`src/rtl/cpu_fetch_unit.sv`:
```
// Decoupled instruction-fetch front end: credit-limited in-order requests, a response FIFO
// holding {pc, instruction}, and redirect handling that flushes and drops stale responses.
module cpu_fetch_unit #(
  parameter int unsigned          ADDR_W   = 32,
  parameter int unsigned          DATA_W   = 32,
  parameter int unsigned          DEPTH    = 4,
  parameter logic [ADDR_W-1:0]    RESET_PC = '0
) (
  input  logic              clk,
  input  logic              rst,
  output logic              imem_req_valid,
  input  logic              imem_req_ready,
  output logic [ADDR_W-1:0] imem_req_addr,
  input  logic              imem_rsp_valid,
  input  logic [DATA_W-1:0] imem_rsp_data,
  input  logic              redirect_valid,
  input  logic [ADDR_W-1:0] redirect_pc,
  output logic              inst_valid,
  input  logic              inst_ready,
  output logic [DATA_W-1:0] inst,
  output logic [ADDR_W-1:0] inst_pc
);

  localparam int unsigned PtrW = $clog2(DEPTH);
  localparam int unsigned CntW = PtrW + 1;

  logic [ADDR_W-1:0] fetch_pc_q, fetch_pc_d;
  logic [ADDR_W-1:0] rsp_pc_q, rsp_pc_d;
  logic [CntW-1:0]   outstanding_q, outstanding_d;
  logic [CntW-1:0]   drop_cnt_q, drop_cnt_d;
  logic [CntW-1:0]   count_q, count_d;
  logic [PtrW-1:0]   wr_ptr_q, wr_ptr_d;
  logic [PtrW-1:0]   rd_ptr_q, rd_ptr_d;

  logic [DATA_W-1:0] data_mem [DEPTH];
  logic [ADDR_W-1:0] pc_mem   [DEPTH];

  logic [ADDR_W-1:0] redirect_aligned;
  logic [CntW:0]     in_use;
  logic              credit_ok;
  logic              fifo_empty;
  logic              req_fire;
  logic              rsp_take;
  logic              push;
  logic              pop;

  assign redirect_aligned = redirect_pc & ~ADDR_W'(3);

  // Stale requests keep their credit until their response returns.
  assign in_use    = {1'b0, outstanding_q} + {1'b0, count_q};
  assign credit_ok = in_use < (CntW + 1)'(DEPTH);

  assign imem_req_valid = !rst && !redirect_valid && credit_ok;
  assign imem_req_addr  = fetch_pc_q;
  assign req_fire       = imem_req_valid && imem_req_ready;

  // A response with nothing outstanding is a protocol error; it is ignored.
  assign rsp_take = imem_rsp_valid && !rst && (outstanding_q != '0);
  assign push     = rsp_take && !redirect_valid && (drop_cnt_q == '0);

  assign fifo_empty = (count_q == '0);
  assign inst_valid = !fifo_empty && !redirect_valid;
  assign pop        = inst_valid && inst_ready;

  assign inst    = fifo_empty ? '0 : data_mem[rd_ptr_q];
  assign inst_pc = fifo_empty ? '0 : pc_mem[rd_ptr_q];

  always_comb begin
    fetch_pc_d    = fetch_pc_q;
    rsp_pc_d      = rsp_pc_q;
    outstanding_d = outstanding_q;
    drop_cnt_d    = drop_cnt_q;
    count_d       = count_q;
    wr_ptr_d      = wr_ptr_q;
    rd_ptr_d      = rd_ptr_q;

    if (redirect_valid) begin
      fetch_pc_d    = redirect_aligned;
      rsp_pc_d      = redirect_aligned;
      outstanding_d = outstanding_q - CntW'(rsp_take);
      drop_cnt_d    = outstanding_q - CntW'(rsp_take);
      count_d       = '0;
      wr_ptr_d      = '0;
      rd_ptr_d      = '0;
    end else begin
      if (req_fire) begin
        fetch_pc_d = fetch_pc_q + ADDR_W'(4);
      end
      outstanding_d = outstanding_q + CntW'(req_fire) - CntW'(rsp_take);
      if (rsp_take && (drop_cnt_q != '0)) begin
        drop_cnt_d = drop_cnt_q - CntW'(1);
      end
      if (push) begin
        wr_ptr_d = wr_ptr_q + PtrW'(1);
        rsp_pc_d = rsp_pc_q + ADDR_W'(4);
      end
      if (pop) begin
        rd_ptr_d = rd_ptr_q + PtrW'(1);
      end
      count_d = count_q + CntW'(push) - CntW'(pop);
    end
  end

  always_ff @(posedge clk or posedge rst) begin
    if (rst) begin
      fetch_pc_q    <= RESET_PC;
      rsp_pc_q      <= RESET_PC;
      outstanding_q <= '0;
      drop_cnt_q    <= '0;
      count_q       <= '0;
      wr_ptr_q      <= '0;
      rd_ptr_q      <= '0;
    end else begin
      fetch_pc_q    <= fetch_pc_d;
      rsp_pc_q      <= rsp_pc_d;
      outstanding_q <= outstanding_d;
      drop_cnt_q    <= drop_cnt_d;
      count_q       <= count_d;
      wr_ptr_q      <= wr_ptr_d;
      rd_ptr_q      <= rd_ptr_d;
    end
  end

  // Storage needs no reset: outputs are masked while the FIFO is empty.
  always_ff @(posedge clk) begin
    if (push) begin
      data_mem[wr_ptr_q] <= imem_rsp_data;
      pc_mem[wr_ptr_q]   <= rsp_pc_q;
    end
  end

`ifndef SYNTHESIS
  rsp_without_request: assert property (@(posedge clk) disable iff (rst)
    imem_rsp_valid |-> (outstanding_q != '0));
`endif

endmodule
```
`config.mk`:
```
export PLATFORM = asap7
export DESIGN_NAME = cpu_fetch_unit
export DESIGN_NICKNAME = d
export VERILOG_FILES = /design/src/rtl/cpu_fetch_unit.sv
export SDC_FILE = /design/constraint.sdc
export NUM_CORES = 1
export LEC_CHECK = 0
export BUFFER_PORTS_ARGS = -buffer_cell BUFx2_ASAP7_75t_R
export CAP_MARGIN = 25
export CORE_AREA = 1.5 1.5 24.4 24.6
export CORNER = BC
export CTS_CLUSTER_SIZE = 24
export DETAILED_ROUTE_END_ITERATION = 6
export DIE_AREA = 0 0 25.9 26.1
export PLACE_DENSITY = 0.7
export SLEW_MARGIN = 20
export SYNTH_ARGS = -nofsm -noshare
export SYNTH_HDL_FRONTEND = slang
export SYNTH_SLANG_ARGS = --single-unit
```
`constraint.sdc`:
```
# times in ps, capacitances in fF
create_clock -name clk -period 440 [get_ports clk]
set_clock_uncertainty 5 [all_clocks]
set_input_delay 132 -clock clk [delete_from_list [all_inputs] [get_ports clk]]
set_output_delay 132 -clock clk [all_outputs]
set_load 2 [all_outputs]
```
Word-level counts from Yosys, hierarchy flattened
Memory sizes are Yosys's and may differ from the RTL's. Index checks and enable logic that the tools add are counted.

Flip-flop bits (word level): 77. Bits in writable memories: 256. Input bits: 70. Output and inout port bits: 98. Word-level logic and storage cells: 58. Memories kept: 2.

Memory list: data_mem (words 4, width 32, rd ports 1, clocked after Yosys merged registers in 0, wr ports 1, RTL line 35) `logic [DATA_W-1:0] data_mem [DEPTH];`; pc_mem (words 4, width 32, rd ports 1, clocked after Yosys merged registers in 0, wr ports 1, RTL line 36) `logic [ADDR_W-1:0] pc_mem [DEPTH];`.

$add $sub $neg: 11. Magnitude comparators: 1. Muxes and demuxes: 16. Reduce and logical (&&, ||, !) cells: 21.

Operators with widths (count): $mux W32 (6); $add A32 B3 Y32 const B (2); $mux W3 (4); $logic_and A1 B1 Y1 (10); $sub A3 B1 Y3 (3); $mux W2 (4); $reduce_bool A2 Y1 (4); $add A3 B1 Y3 (2); $logic_not A3 Y1 (2); $reduce_bool A3 Y1 (2); $add A2 B1 Y2 const B (2); $add A3 B3 Y4 (1); $lt A4 B3 Y1 const B (1); $logic_not A1 Y1 (3); $sub A3 B1 Y3 const B (1); $mux W1 (2).

Depth between registers and ports, before layout
Gate-level depths: netlist of run 1.

Depth after elaboration: 8. Mapped depth: 9.

Worst setup path before layout of run 1
Ideal clock, no wire load.

Path type: input to register. Start: in rst. End: reg count_q[2]. Setup time: 14.7 ps. Arrival time: 464.9 ps. Required time: 420.3 ps. Slack: -44.5 ps. Stages: 8. Path through: INVx1 -> AND5x2 -> XNOR2x2 -> NOR2x1 -> FAx1 -> XNOR2x2 -> XNOR2x2 -> AND2x2.

Word-level cells in the longest chain between the ends: 8.

RTL lines: start, declared (RTL line 10) `input logic rst,`; $logic_not A1 Y1 (no source line); $logic_and A1 B1 Y1 (2 in a row) (RTL line 58) `assign rsp_take = imem_rsp_valid && !rst && (outstanding_q != '0);`; $logic_and A1 B1 Y1 (2 in a row) (RTL line 59) `assign push = rsp_take && !redirect_valid && (drop_cnt_q == '0);`; $add A3 B1 Y3 (RTL line 100) `count_d = count_q + CntW'(push) - CntW'(pop);`; $sub A3 B1 Y3 (RTL line 100); $mux W3 (RTL line 77) `if (redirect_valid) begin`; via count_d[2] (RTL line 31) `logic [CntW-1:0] count_q, count_d;`; end signal, assigned (RTL line 118) `count_q <= count_d;`; end, declared (RTL line 31).

The timed path passes the listed nets, and every way through them passes these cells. A chain may end at the register's enable or synchronous reset.

Worst setup path in the final report of run 1
Start: reg rd_ptr_q[0]. End: out inst[30].

Word-level cells in the longest chain between the ends: 2.

RTL lines: start, declared (RTL line 33) `logic [PtrW-1:0] rd_ptr_q, rd_ptr_d;`; start signal, assigned (RTL line 120) `rd_ptr_q <= rd_ptr_d;`; $mem_v2 Z4 W32; $mux W32 (RTL line 65) `assign inst = fifo_empty ? '0 : data_mem[rd_ptr_q];`; end, declared (RTL line 20) `output logic [DATA_W-1:0] inst,`.

No other way between the ends.

==> impl_metrics.py, run 1 <==
metrics = {
    "drt": {
        "vias_per_cell": 7.46,
        "wire_per_inst_um": 2.28,
        "drc_errors": 0,
        "firstDrtPassIters": 4,
        "wl_um": 4800,
        "ant_nets": 0,
        "vias": 15700,
        "initialDrtViolationCount": 454,
    },
    "floorplanning": {
        "start_util_pct": 44.4,
        "die_h_um": 26.1,
        "io_pins": 168,
        "die_area_um2": 676,
        "placementRows": 85,
        "core_area_um2": 524,
        "die_width_um": 25.9,
    },
    "worst_setup_path": {
        "critPathLaunch": "rd_ptr_q[0]",
        "slowest_stage": "DFFASRHQNx1",
        "end_kind": "primary output",
        "path_cells": "BUFx6f > BUFx6f > NAND2x1 > OA211x2 > OA21x2 > BUFx2",
        "worstSetupPathDepth": 6,
        "cp_top_family": "buffers and inverters",
        "r2r_end": "rsp_pc_q[24]",
        "path_common_cell": "BUFx6f",
        "worst-path-buf-inv": 3,
        "arrival_ps": 263,
        "worstPathRequired_ps": 303,
        "reg2reg_depth": 5,
        "worstReg2RegStart": "rsp_pc_q[2]",
        "critPathMaxStageDelay_ps": 42,
        "r2r_slack_ps": 165,
        "worstSetupPathType": "reg2out",
        "critPathLaunchType": "register",
        "crit_fanout": 58,
    },
    "yosys": {
        "yosys_warnings": 1,
        "synth_area_per_cell_um2": 0.131,
        "synth_cells": 1782,
        "ys_types": 38,
        "ys_seq_elements": 321,
        "yosysSeqAreaShare_pct": 43.0,
        "ys.flop_type": "DFFHQNx1",
        "async_flop_share_pct": 22.7,
        "synth_area_um2": 233,
    },
    "global_route": {
        "grt_max_degree": 75,
        "gr-total-overflow": 0,
        "gr-usage-all-layers_pct": 8.41,
        "grt_pass1_vias": 14500,
        "grt_pass1_wl_um": 7530,
    },
    "clock_tree": {
        "cts_tree": "done",
        "cts_sinks": 321,
        "clkLatencyLatePin_ps": 68,
        "cts_hold_buf": 0,
        "root_buffer": "BUFx8",
        "path_clk_slew_ps": 14,
        "cts_made_buffers": 18,
        "cts_max_level": 1,
        "clock_path_buffers": 3,
    },
    "final_layout": {
        "final_cell_mix": "DFFHQNx1 (248), NAND2x1 (196), AO21x1 (188)",
        "layout-drive-gt1-share_pct": 36.5,
        "final_common_cell": "DFFHQNx1",
        "layout.nets": 1999,
        "diodes": 0,
        "nFillCells": 2626,
        "regArea_um2": 100,
        "areaGrowthSynthToFinish_pct": 8.68,
        "multiInputGateArea_um2": 114,
    },
    "sta": {
        "tns_ps": 0,
        "rsz0062_at_grt": "no",
        "fin_crit_sh_pct": 90.9,
        "min_period_ps": 400,
        "slew_viol_final": 0,
        "final-setup-viol-count": 0,
        "tightest_slew_ps": 116,
        "slew_headroom_pct": 63.8,
        "fmax_mhz": 2500,
        "hold_viol_final": 0,
    },
    "place": {
        "numPortBuffers": 161,
        "gp_congestion": 0.543,
        "dp_hpwl_um": 3230,
    },
    "worst_hold_path": {
        "hold_class": "reg2reg",
        "min_from": "pc_mem[0][3]",
        "hold_end": "pc_mem[0][3]",
        "hold_depth": 1,
    },
    "status": {
        "outcome": "finished, final reports clean",
    },
    "power_and_ir_drop": {
        "power_leakage_nw": 168,
        "finalPower_w": 0.00368,
        "power.density_nw_per_um2": 14500,
        "ir_drop_mv": 6.03,
    },
    "flow_run": {
        "drv_cap": 0,
    },
}
cell type report:
type,count,area share (%)
flip-flops and latches,321,39.5
repair buffers,202,6.45
well taps,170,1.96
tie cells,77,1.33
inverters,169,2.93
multi-input cells,1138,45.1
clock buffers,23,2.45
clock inverters,5,0.265
timing repair:
item                                    CTS  global route
setup buffers                             0             6
gates resized for setup                   0             0
endpoints found under the setup margin    0             6
per-layer routing:
metal | track usage, % | wire [um]
M4 | 2.46 | 480
M5 | 1.19 | 100
M6 | 0 | 0
M7 | 0 | 0
M3 | 17.2 | 2300
M2 | 19.9 | 1920
power breakdown:
part / internal [W] / switching [W]
sequential: 0.00134 / 0.000169
combinational: 0.000747 / 0.000632
clock: 0.000401 / 0.000389
synth_stat cells, types with 8 or more instances:
cell | n | share of area [%]
AO221x1 | 8 | 0.50
BUFx2 | 140 | 4.4
AND2x2 | 158 | 5.9
AOI21x1 | 62 | 3.1
AO32x1 | 11 | 0.55
OA211x2 | 127 | 6.4
OA21x2 | 125 | 5.5
NAND2x1 | 196 | 7.4
NOR2x1 | 75 | 2.8
OR3x1 | 38 | 1.4
DFFHQNx1 | 248 | 31
AND3x1 | 16 | 0.60
XNOR2x2 | 21 | 1.4
XOR2x2 | 15 | 1.0
BUFx3 | 9 | 0.34
AO21x1 | 188 | 7.1
OR4x1 | 25 | 1.1
OR2x2 | 15 | 0.56
INVx1 | 168 | 3.2
OAI21x1 | 16 | 0.80
OR5x1 | 9 | 0.45
DFFASRHQNx1 | 73 | 12
cell families after synthesis:
| kind of cell | after synthesis | share of synthesized area, % |
|---|---|---|
| adder cells (fa/ha/maj) | 3 | 0.232 |
| other | 2 | 0.0376 |
| AND/OR/NAND/NOR | 551 | 21.4 |
| flip-flops | 321 | 43.0 |
| XOR/XNOR | 36 | 2.48 |
| buffers and inverters | 321 | 8.09 |
| AO/OA/AOI/OAI | 548 | 24.8 |
stage by stage:
stage,worst slack (ps),cell area (um2),utilization (%),hold WS [ps],instances
floorplan,41.3,236,-,30.5,1857
global placement,59.4,245,46.8,31.1,2071
detailed placement,56.5,245,46.8,31.5,2071
CTS,13.9,252,48.1,31.7,2099
global route,35.4,253,48.3,32.1,2105
finish,40.1,253,48.3,31.4,2105
state kept, by name, indices dropped and copies added (netlist names):
signal,cells
rsp_pc_q,30
drop_cnt_q,3
rd_ptr_q,2
imem_req_addr,30
count_q,3
pc_mem,120
outstanding_q,3
data_mem,128
wr_ptr_q,2
worst max-delay path by stage:
stage | end | slack, ps
global route | inst[30] | 35
CTS | inst[30] | 14
floorplan | count_q[2] | 41
global placement | count_q[2] | 59
finish | inst[30] | 40
detailed placement | count_q[2] | 56
Power figures use the tool's default switching activity.
==> run 2, diff against run 1 <==
--- a/config.mk
+++ b/config.mk
@@ -7,12 +7,14 @@
 export LEC_CHECK = 0
 export BUFFER_PORTS_ARGS = -buffer_cell BUFx2_ASAP7_75t_R
 export CAP_MARGIN = 25
-export CORE_AREA = 1.5 1.5 24.4 24.6
+export CELL_PAD_IN_SITES_DETAIL_PLACEMENT = 0
+export CELL_PAD_IN_SITES_GLOBAL_PLACEMENT = 1
+export CORE_AREA = 1.5 1.5 24.9 25.1
 export CORNER = BC
 export CTS_CLUSTER_SIZE = 24
 export DETAILED_ROUTE_END_ITERATION = 6
-export DIE_AREA = 0 0 25.9 26.1
-export PLACE_DENSITY = 0.7
+export DIE_AREA = 0 0 26.4 26.6
+export PLACE_DENSITY = 0.81
 export SLEW_MARGIN = 20
 export SYNTH_ARGS = -nofsm -noshare
 export SYNTH_HDL_FRONTEND = slang
==> run 2 against run 1 <==
Via count up 0.44%. Flip-flop and latch count unchanged. Wire length is 3.5% higher. Clock power rose by 8.9%. Core utilization fell by 1.6 points. Final area about the same. Global-route usage decreased by 0.18 points. Maximum frequency decreased by 3.4%. Critical path type unchanged. Setup slack lost 14 ps. Largest power group unchanged. Critical path depth fell by 2. Combinational power barely moved.
==> impl_metrics.py, run 2 (synthesis gave the netlist of run 1 again) <==
metrics = {
    "status": {
        "outcome": "finished, final reports clean",
    },
    "power_and_ir_drop": {
        "internal_power_w": 0.00254,
        "p_sw_share_pct": 32.1,
        "power_leakage_nw": 167,
        "clkPwrFrac_pct": 23.0,
        "power.switching_w": 0.00120,
        "comb_power_share_pct": 36.5,
        "pwr-share-seq_pct": 40.5,
        "power.density_nw_per_um2": 14800,
        "ir_drop_mv": 3.93,
    },
    "worst_hold_path": {
        "hold_depth": 1,
        "hold_end": "pc_mem[2][29]",
        "hold_class": "reg2reg",
        "min_from": "pc_mem[2][29]",
    },
    "floorplanning": {
        "die_width_um": 26.4,
        "start_util_pct": 42.9,
        "die_h_um": 26.6,
        "die_area_um2": 702,
        "core_area_um2": 543,
        "io_pins": 168,
        "placementRows": 86,
    },
    "sta": {
        "min_period_ps": 414,
        "tns_ps": 0,
        "tightest_slew_ps": 167,
        "slew_viol_final": 0,
        "whs_ps": 31.4,
        "fmax_mhz": 2420,
        "fin_crit_sh_pct": 94.1,
        "hold_viol_final": 0,
        "final-setup-viol-count": 0,
        "slew_headroom_pct": 47.8,
        "rsz0062_at_grt": "no",
    },
    "final_layout": {
        "stdcell_count": 2108,
        "largest_reg_flops": 128,
        "nFillCells": 2707,
        "layout-drive-gt1-share_pct": 36.6,
        "regMostFlops": "data_mem",
        "diodes": 0,
        "final_common_cell": "DFFHQNx1",
        "multiInputGateArea_um2": 114,
        "top_regs": "data_mem (128), pc_mem (120)",
        "regArea_um2": 100,
        "layout.nets": 1996,
        "areaGrowthSynthToFinish_pct": 8.76,
        "final_cell_mix": "DFFHQNx1 (248), NAND2x1 (196), AO21x1 (188)",
        "fin_area_um2": 253,
    },
    "worst_setup_path": {
        "r2r_slack_ps": 154,
        "worst-path-buf-inv": 2,
        "critPathLaunchType": "register",
        "worstReg2RegStart": "count_q[1]",
        "crit_fanout": 24,
        "arrival_ps": 277,
        "worstPathRequired_ps": 303,
        "reg2reg_depth": 8,
        "slowest_stage": "DFFASRHQNx1",
        "path_cells": "NAND3x2 > BUFx3 > OA21x2 > BUFx2",
        "worstSetupPathType": "reg2out",
        "critPathMaxStageDelay_ps": 64,
        "r2r_end": "count_q[2]",
        "cp_top_family": "flip-flops",
        "end_kind": "primary output",
    },
    "clock_tree": {
        "cts_setup_buffers": 0,
        "cts_sinks": 321,
        "cts_max_level": 1,
        "cts_made_buffers": 18,
        "clkLatencyLatePin_ps": 70,
        "ctsResizeCount": 0,
        "cts_tree": "done",
        "path_clk_slew_ps": 15,
        "root_buffer": "BUFx8",
        "clock_path_buffers": 3,
        "cts_hold_buf": 0,
    },
    "global_route": {
        "grt_pass1_vias": 14200,
        "gr-usage-all-layers_pct": 8.23,
        "grt_max_degree": 64,
        "gr-total-overflow": 0,
        "grt_pass1_wl_um": 7600,
    },
    "place": {
        "dp_hpwl_um": 3370,
        "place_area_um2": 246,
        "numPortBuffers": 161,
        "gp_congestion": 0.547,
        "dpl.cell_count": 2076,
    },
    "flow_run": {
        "drv_cap": 0,
    },
    "drt": {
        "drc_errors": 0,
        "wl_um": 4970,
        "vias": 15800,
        "initialDrtViolationCount": 299,
        "vias_per_cell": 7.48,
        "ant_nets": 0,
        "wire_per_inst_um": 2.36,
        "firstDrtPassIters": 4,
    },
}
[run 2: per-layer routing]
| metal | track usage, % | wire length, um | vias up |
|---|---|---|---|
| M6 | 0 | 0 | 0 |
| M3 | 17.0 | 2410 | 799 |
| M5 | 1.09 | 104 | 0 |
| M1 | - | - | 6127 |
| M7 | 0 | 0 | - |
| M2 | 19.5 | 2000 | 8759 |
| M4 | 2.28 | 452 | 87 |
[run 2: worst max path at each step]
| stage | from | end | slack (ps) | cells past startpoint |
|---|---|---|---|---|
| after global routing | count_q[1] | inst[31] | 14 | 4 |
| after global placement | redirect_valid | data_mem[2][17] | 63 | 7 |
| after detailed placement | redirect_valid | data_mem[2][31] | 62 | 7 |
| after CTS | count_q[1] | inst[31] | 26 | 4 |
| after floorplan | rst | count_q[2] | 41 | 8 |
| final | count_q[1] | inst[6] | 26 | 4 |
[run 2: metrics by stage]
stage	util, %	setup WS (ps)	power [W]
detailed placement	45.2	61.8	0.00293
finish	46.6	26.1	0.00374
global route	46.6	14.3	0.00386
CTS	46.6	26.0	0.00377
floorplan	-	41.3	0.00262
global placement	45.2	63.4	0.00292
[run 2: final cells by class]
cell class / instances / area share, %
timing repair buffer: 199 / 6.20
inverter: 169 / 2.93
tie: 77 / 1.33
tap: 172 / 1.98
clock inverter: 4 / 0.144
sequential: 321 / 39.5
multi-input combinational: 1138 / 45.0
clock buffer: 28 / 2.86
[run 2: power groups by stage]
stage               sequential, W  clock [W]  combinational, W
global route              0.00152   0.000901           0.00144
floorplan                 0.00151          0           0.00110
global placement          0.00155          0           0.00137
detailed placement        0.00155          0           0.00138
finish                    0.00151   0.000860           0.00137
CTS                       0.00152   0.000872           0.00138
==> run 3, diff against run 2 <==
==> config.mk (replaced) <==
export PLATFORM = asap7
export DESIGN_NAME = cpu_fetch_unit
export DESIGN_NICKNAME = d
export VERILOG_FILES = /design/src/rtl/cpu_fetch_unit.sv
export SDC_FILE = /design/constraint.sdc
export NUM_CORES = 1
export LEC_CHECK = 0
export CAP_MARGIN = 25
export CELL_PAD_IN_SITES_DETAIL_PLACEMENT = 0
export CELL_PAD_IN_SITES_GLOBAL_PLACEMENT = 1
export CORE_AREA = 1.5 1.5 24.4 24.6
export CORNER = BC
export CTS_CLUSTER_SIZE = 24
export DETAILED_ROUTE_END_ITERATION = 6
export DIE_AREA = 0 0 25.9 26.1
export DONT_BUFFER_PORTS = 1
export PLACE_DENSITY = 0.79
export SLEW_MARGIN = 20
export SYNTH_ARGS = -nofsm -noshare
export SYNTH_HDL_FRONTEND = slang
export SYNTH_SLANG_ARGS = --single-unit
==> run 3 against run 2 <==
Maximum frequency decreased by 1.8%. Sequential power about the same. Largest cell class unchanged. Cell count decreased by 7.9%. Setup slack got worse by 7.5 ps. Critical endpoint is now inst[30]. Sequential share of layout area increased by 2.0 points. Largest power group unchanged. Non-clock buffer count decreased by 164.
==> impl_metrics.py, run 3 (synthesis gave the netlist of run 1 again) <==
metrics = {
    "status": {
        "outcome": "finished, final reports clean",
    },
    "sta": {
        "layout_setup_ws_ps": 18.7,
        "final-setup-viol-count": 0,
        "min_period_ps": 421,
        "whs_ps": 31.4,
        "tightest_slew_ps": 173,
        "tns_ps": 0,
        "slew_headroom_pct": 46.0,
        "slew_viol_final": 0,
        "rsz0062_at_grt": "no",
        "fin_crit_sh_pct": 95.8,
        "fmax_mhz": 2370,
        "hold_viol_final": 0,
    },
    "power_and_ir_drop": {
        "power_leakage_nw": 159,
        "power.switching_w": 0.00115,
        "pwr-share-seq_pct": 42.9,
        "comb_power_share_pct": 33.3,
        "p_sw_share_pct": 32.7,
        "finalPower_w": 0.00353,
        "internal_power_w": 0.00237,
        "power.density_nw_per_um2": 14600,
        "ir_drop_mv": 4.63,
        "clkPwrFrac_pct": 23.8,
    },
    "drt": {
        "wl_m2_um": 1950,
        "vias_per_cell": 7.76,
        "initialDrtViolationCount": 357,
        "wl_um": 4840,
        "ant_nets": 0,
        "wl_m3_um": 2210,
        "vias": 15100,
        "drc_errors": 0,
        "route.m4.wl_um": 557,
        "wire_per_inst_um": 2.49,
        "firstDrtPassIters": 4,
    },
    "global_route": {
        "gr-total-overflow": 0,
        "grt_max_degree": 87,
        "grt_pass1_vias": 13500,
        "gr-usage-all-layers_pct": 8.40,
        "grt_pass1_wl_um": 7400,
    },
    "worst_setup_path": {
        "crit_fanout": 41,
        "worstPathRequired_ps": 303,
        "r2r_slack_ps": 123,
        "worstSetupPathType": "reg2out",
        "arrival_ps": 284,
        "end_kind": "primary output",
        "critPathLaunchType": "register",
    },
    "floorplanning": {
        "io_pins": 168,
        "placementRows": 85,
        "die_width_um": 25.9,
        "die_h_um": 26.1,
        "die_area_um2": 676,
        "core_area_um2": 524,
        "start_util_pct": 44.4,
    },
    "clock_tree": {
        "cts_hold_buf": 0,
        "clock_path_buffers": 3,
        "cts_made_buffers": 19,
        "cts_sinks": 321,
        "clkLatencyLatePin_ps": 68,
        "path_clk_slew_ps": 15,
        "root_buffer": "BUFx8",
        "cts_tree": "done",
        "cts_max_level": 1,
        "ctsResizeCount": 0,
        "cts_setup_buffers": 0,
    },
    "flow_run": {
        "drv_cap": 0,
    },
    "final_layout": {
        "layout.nets": 1833,
        "largest_reg_flops": 128,
        "layout-drive-gt1-share_pct": 30.7,
        "diodes": 0,
        "regMostFlops": "data_mem",
        "final_common_cell": "DFFHQNx1",
        "areaGrowthSynthToFinish_pct": 3.60,
        "final_cell_mix": "DFFHQNx1 (248), NAND2x1 (196), AO21x1 (188)",
        "top_regs": "data_mem (128), pc_mem (120)",
        "fin_area_um2": 241,
    },
    "place": {
        "gp_congestion": 0.546,
        "place_area_um2": 234,
        "dp_hpwl_um": 3250,
        "numPortBuffers": 0,
        "dp_worst_setup_slack_ps": 91.6,
    },
    "worst_hold_path": {
        "hold_class": "reg2reg",
    },
}
==> run 3: cell count changes in the layout (fill, tap and decap cells not counted), sizes merged <==
cell | before | now
CKINVDC | 0 | 1
BUF | 227 | 62
==> run 3: critical path: stages, from the launching register on <==
cell and delay [ps]:
DFFASRHQNx1 80, INVx1 18, BUFx3 36, OA211x2 46, OA21x2 21
==> run 3: metal layers <==
metal | GRT usage (%) | vias up | share of wire (%)
M1 | - | 5800 | -
M5 | 1.51 | 0 | 2.7
M2 | 20.1 | 8385 | 40
M4 | 3.17 | 108 | 12
M3 | 16.3 | 786 | 46
M7 | 0 | - | 0
M6 | 0 | 0 | 0
==> run 3: path summary, 6_finish.rpt <==
kind | start | endpoint | cells after the start
min reg2reg | pc_mem[2][2] | pc_mem[2][2] | 1
max in group asynchronous | rst | rsp_pc_q[4] | 2
max reg2reg | count_q[1] | count_q[2] | 9
max | rd_ptr_q[1] | inst[30] | 4
min | pc_mem[2][2] | pc_mem[2][2] | 1
min in group asynchronous | rst | count_q[1] | 2
==> run 3: per-stage QoR <==
step | std cells | util, %
global route | 1942 | 46.0
detailed placement | 1910 | 44.6
CTS | 1942 | 46.0
floorplan | 1857 | -
finish | 1942 | 46.0
global placement | 1909 | 44.5
==> run 3: final cells by class <==
type	count	area (um2)
fillers	2578	283
repair buffers	35	3.88
flip-flops and latches	321	100
inverters	169	7.42
clock inverters	5	0.744
clock buffers	27	6.75
tie cells	77	3.37
well taps	170	4.96
multi-input cells	1138	114
==> run 3: power groups by stage <==
stage / combinational (W) / sequential (W) / clock [W]
floorplan: 0.00110 / 0.00151 / 0
global placement: 0.00118 / 0.00154 / 0
detailed placement: 0.00119 / 0.00155 / 0
CTS: 0.00119 / 0.00151 / 0.000849
global route: 0.00123 / 0.00152 / 0.000879
finish: 0.00117 / 0.00151 / 0.000840
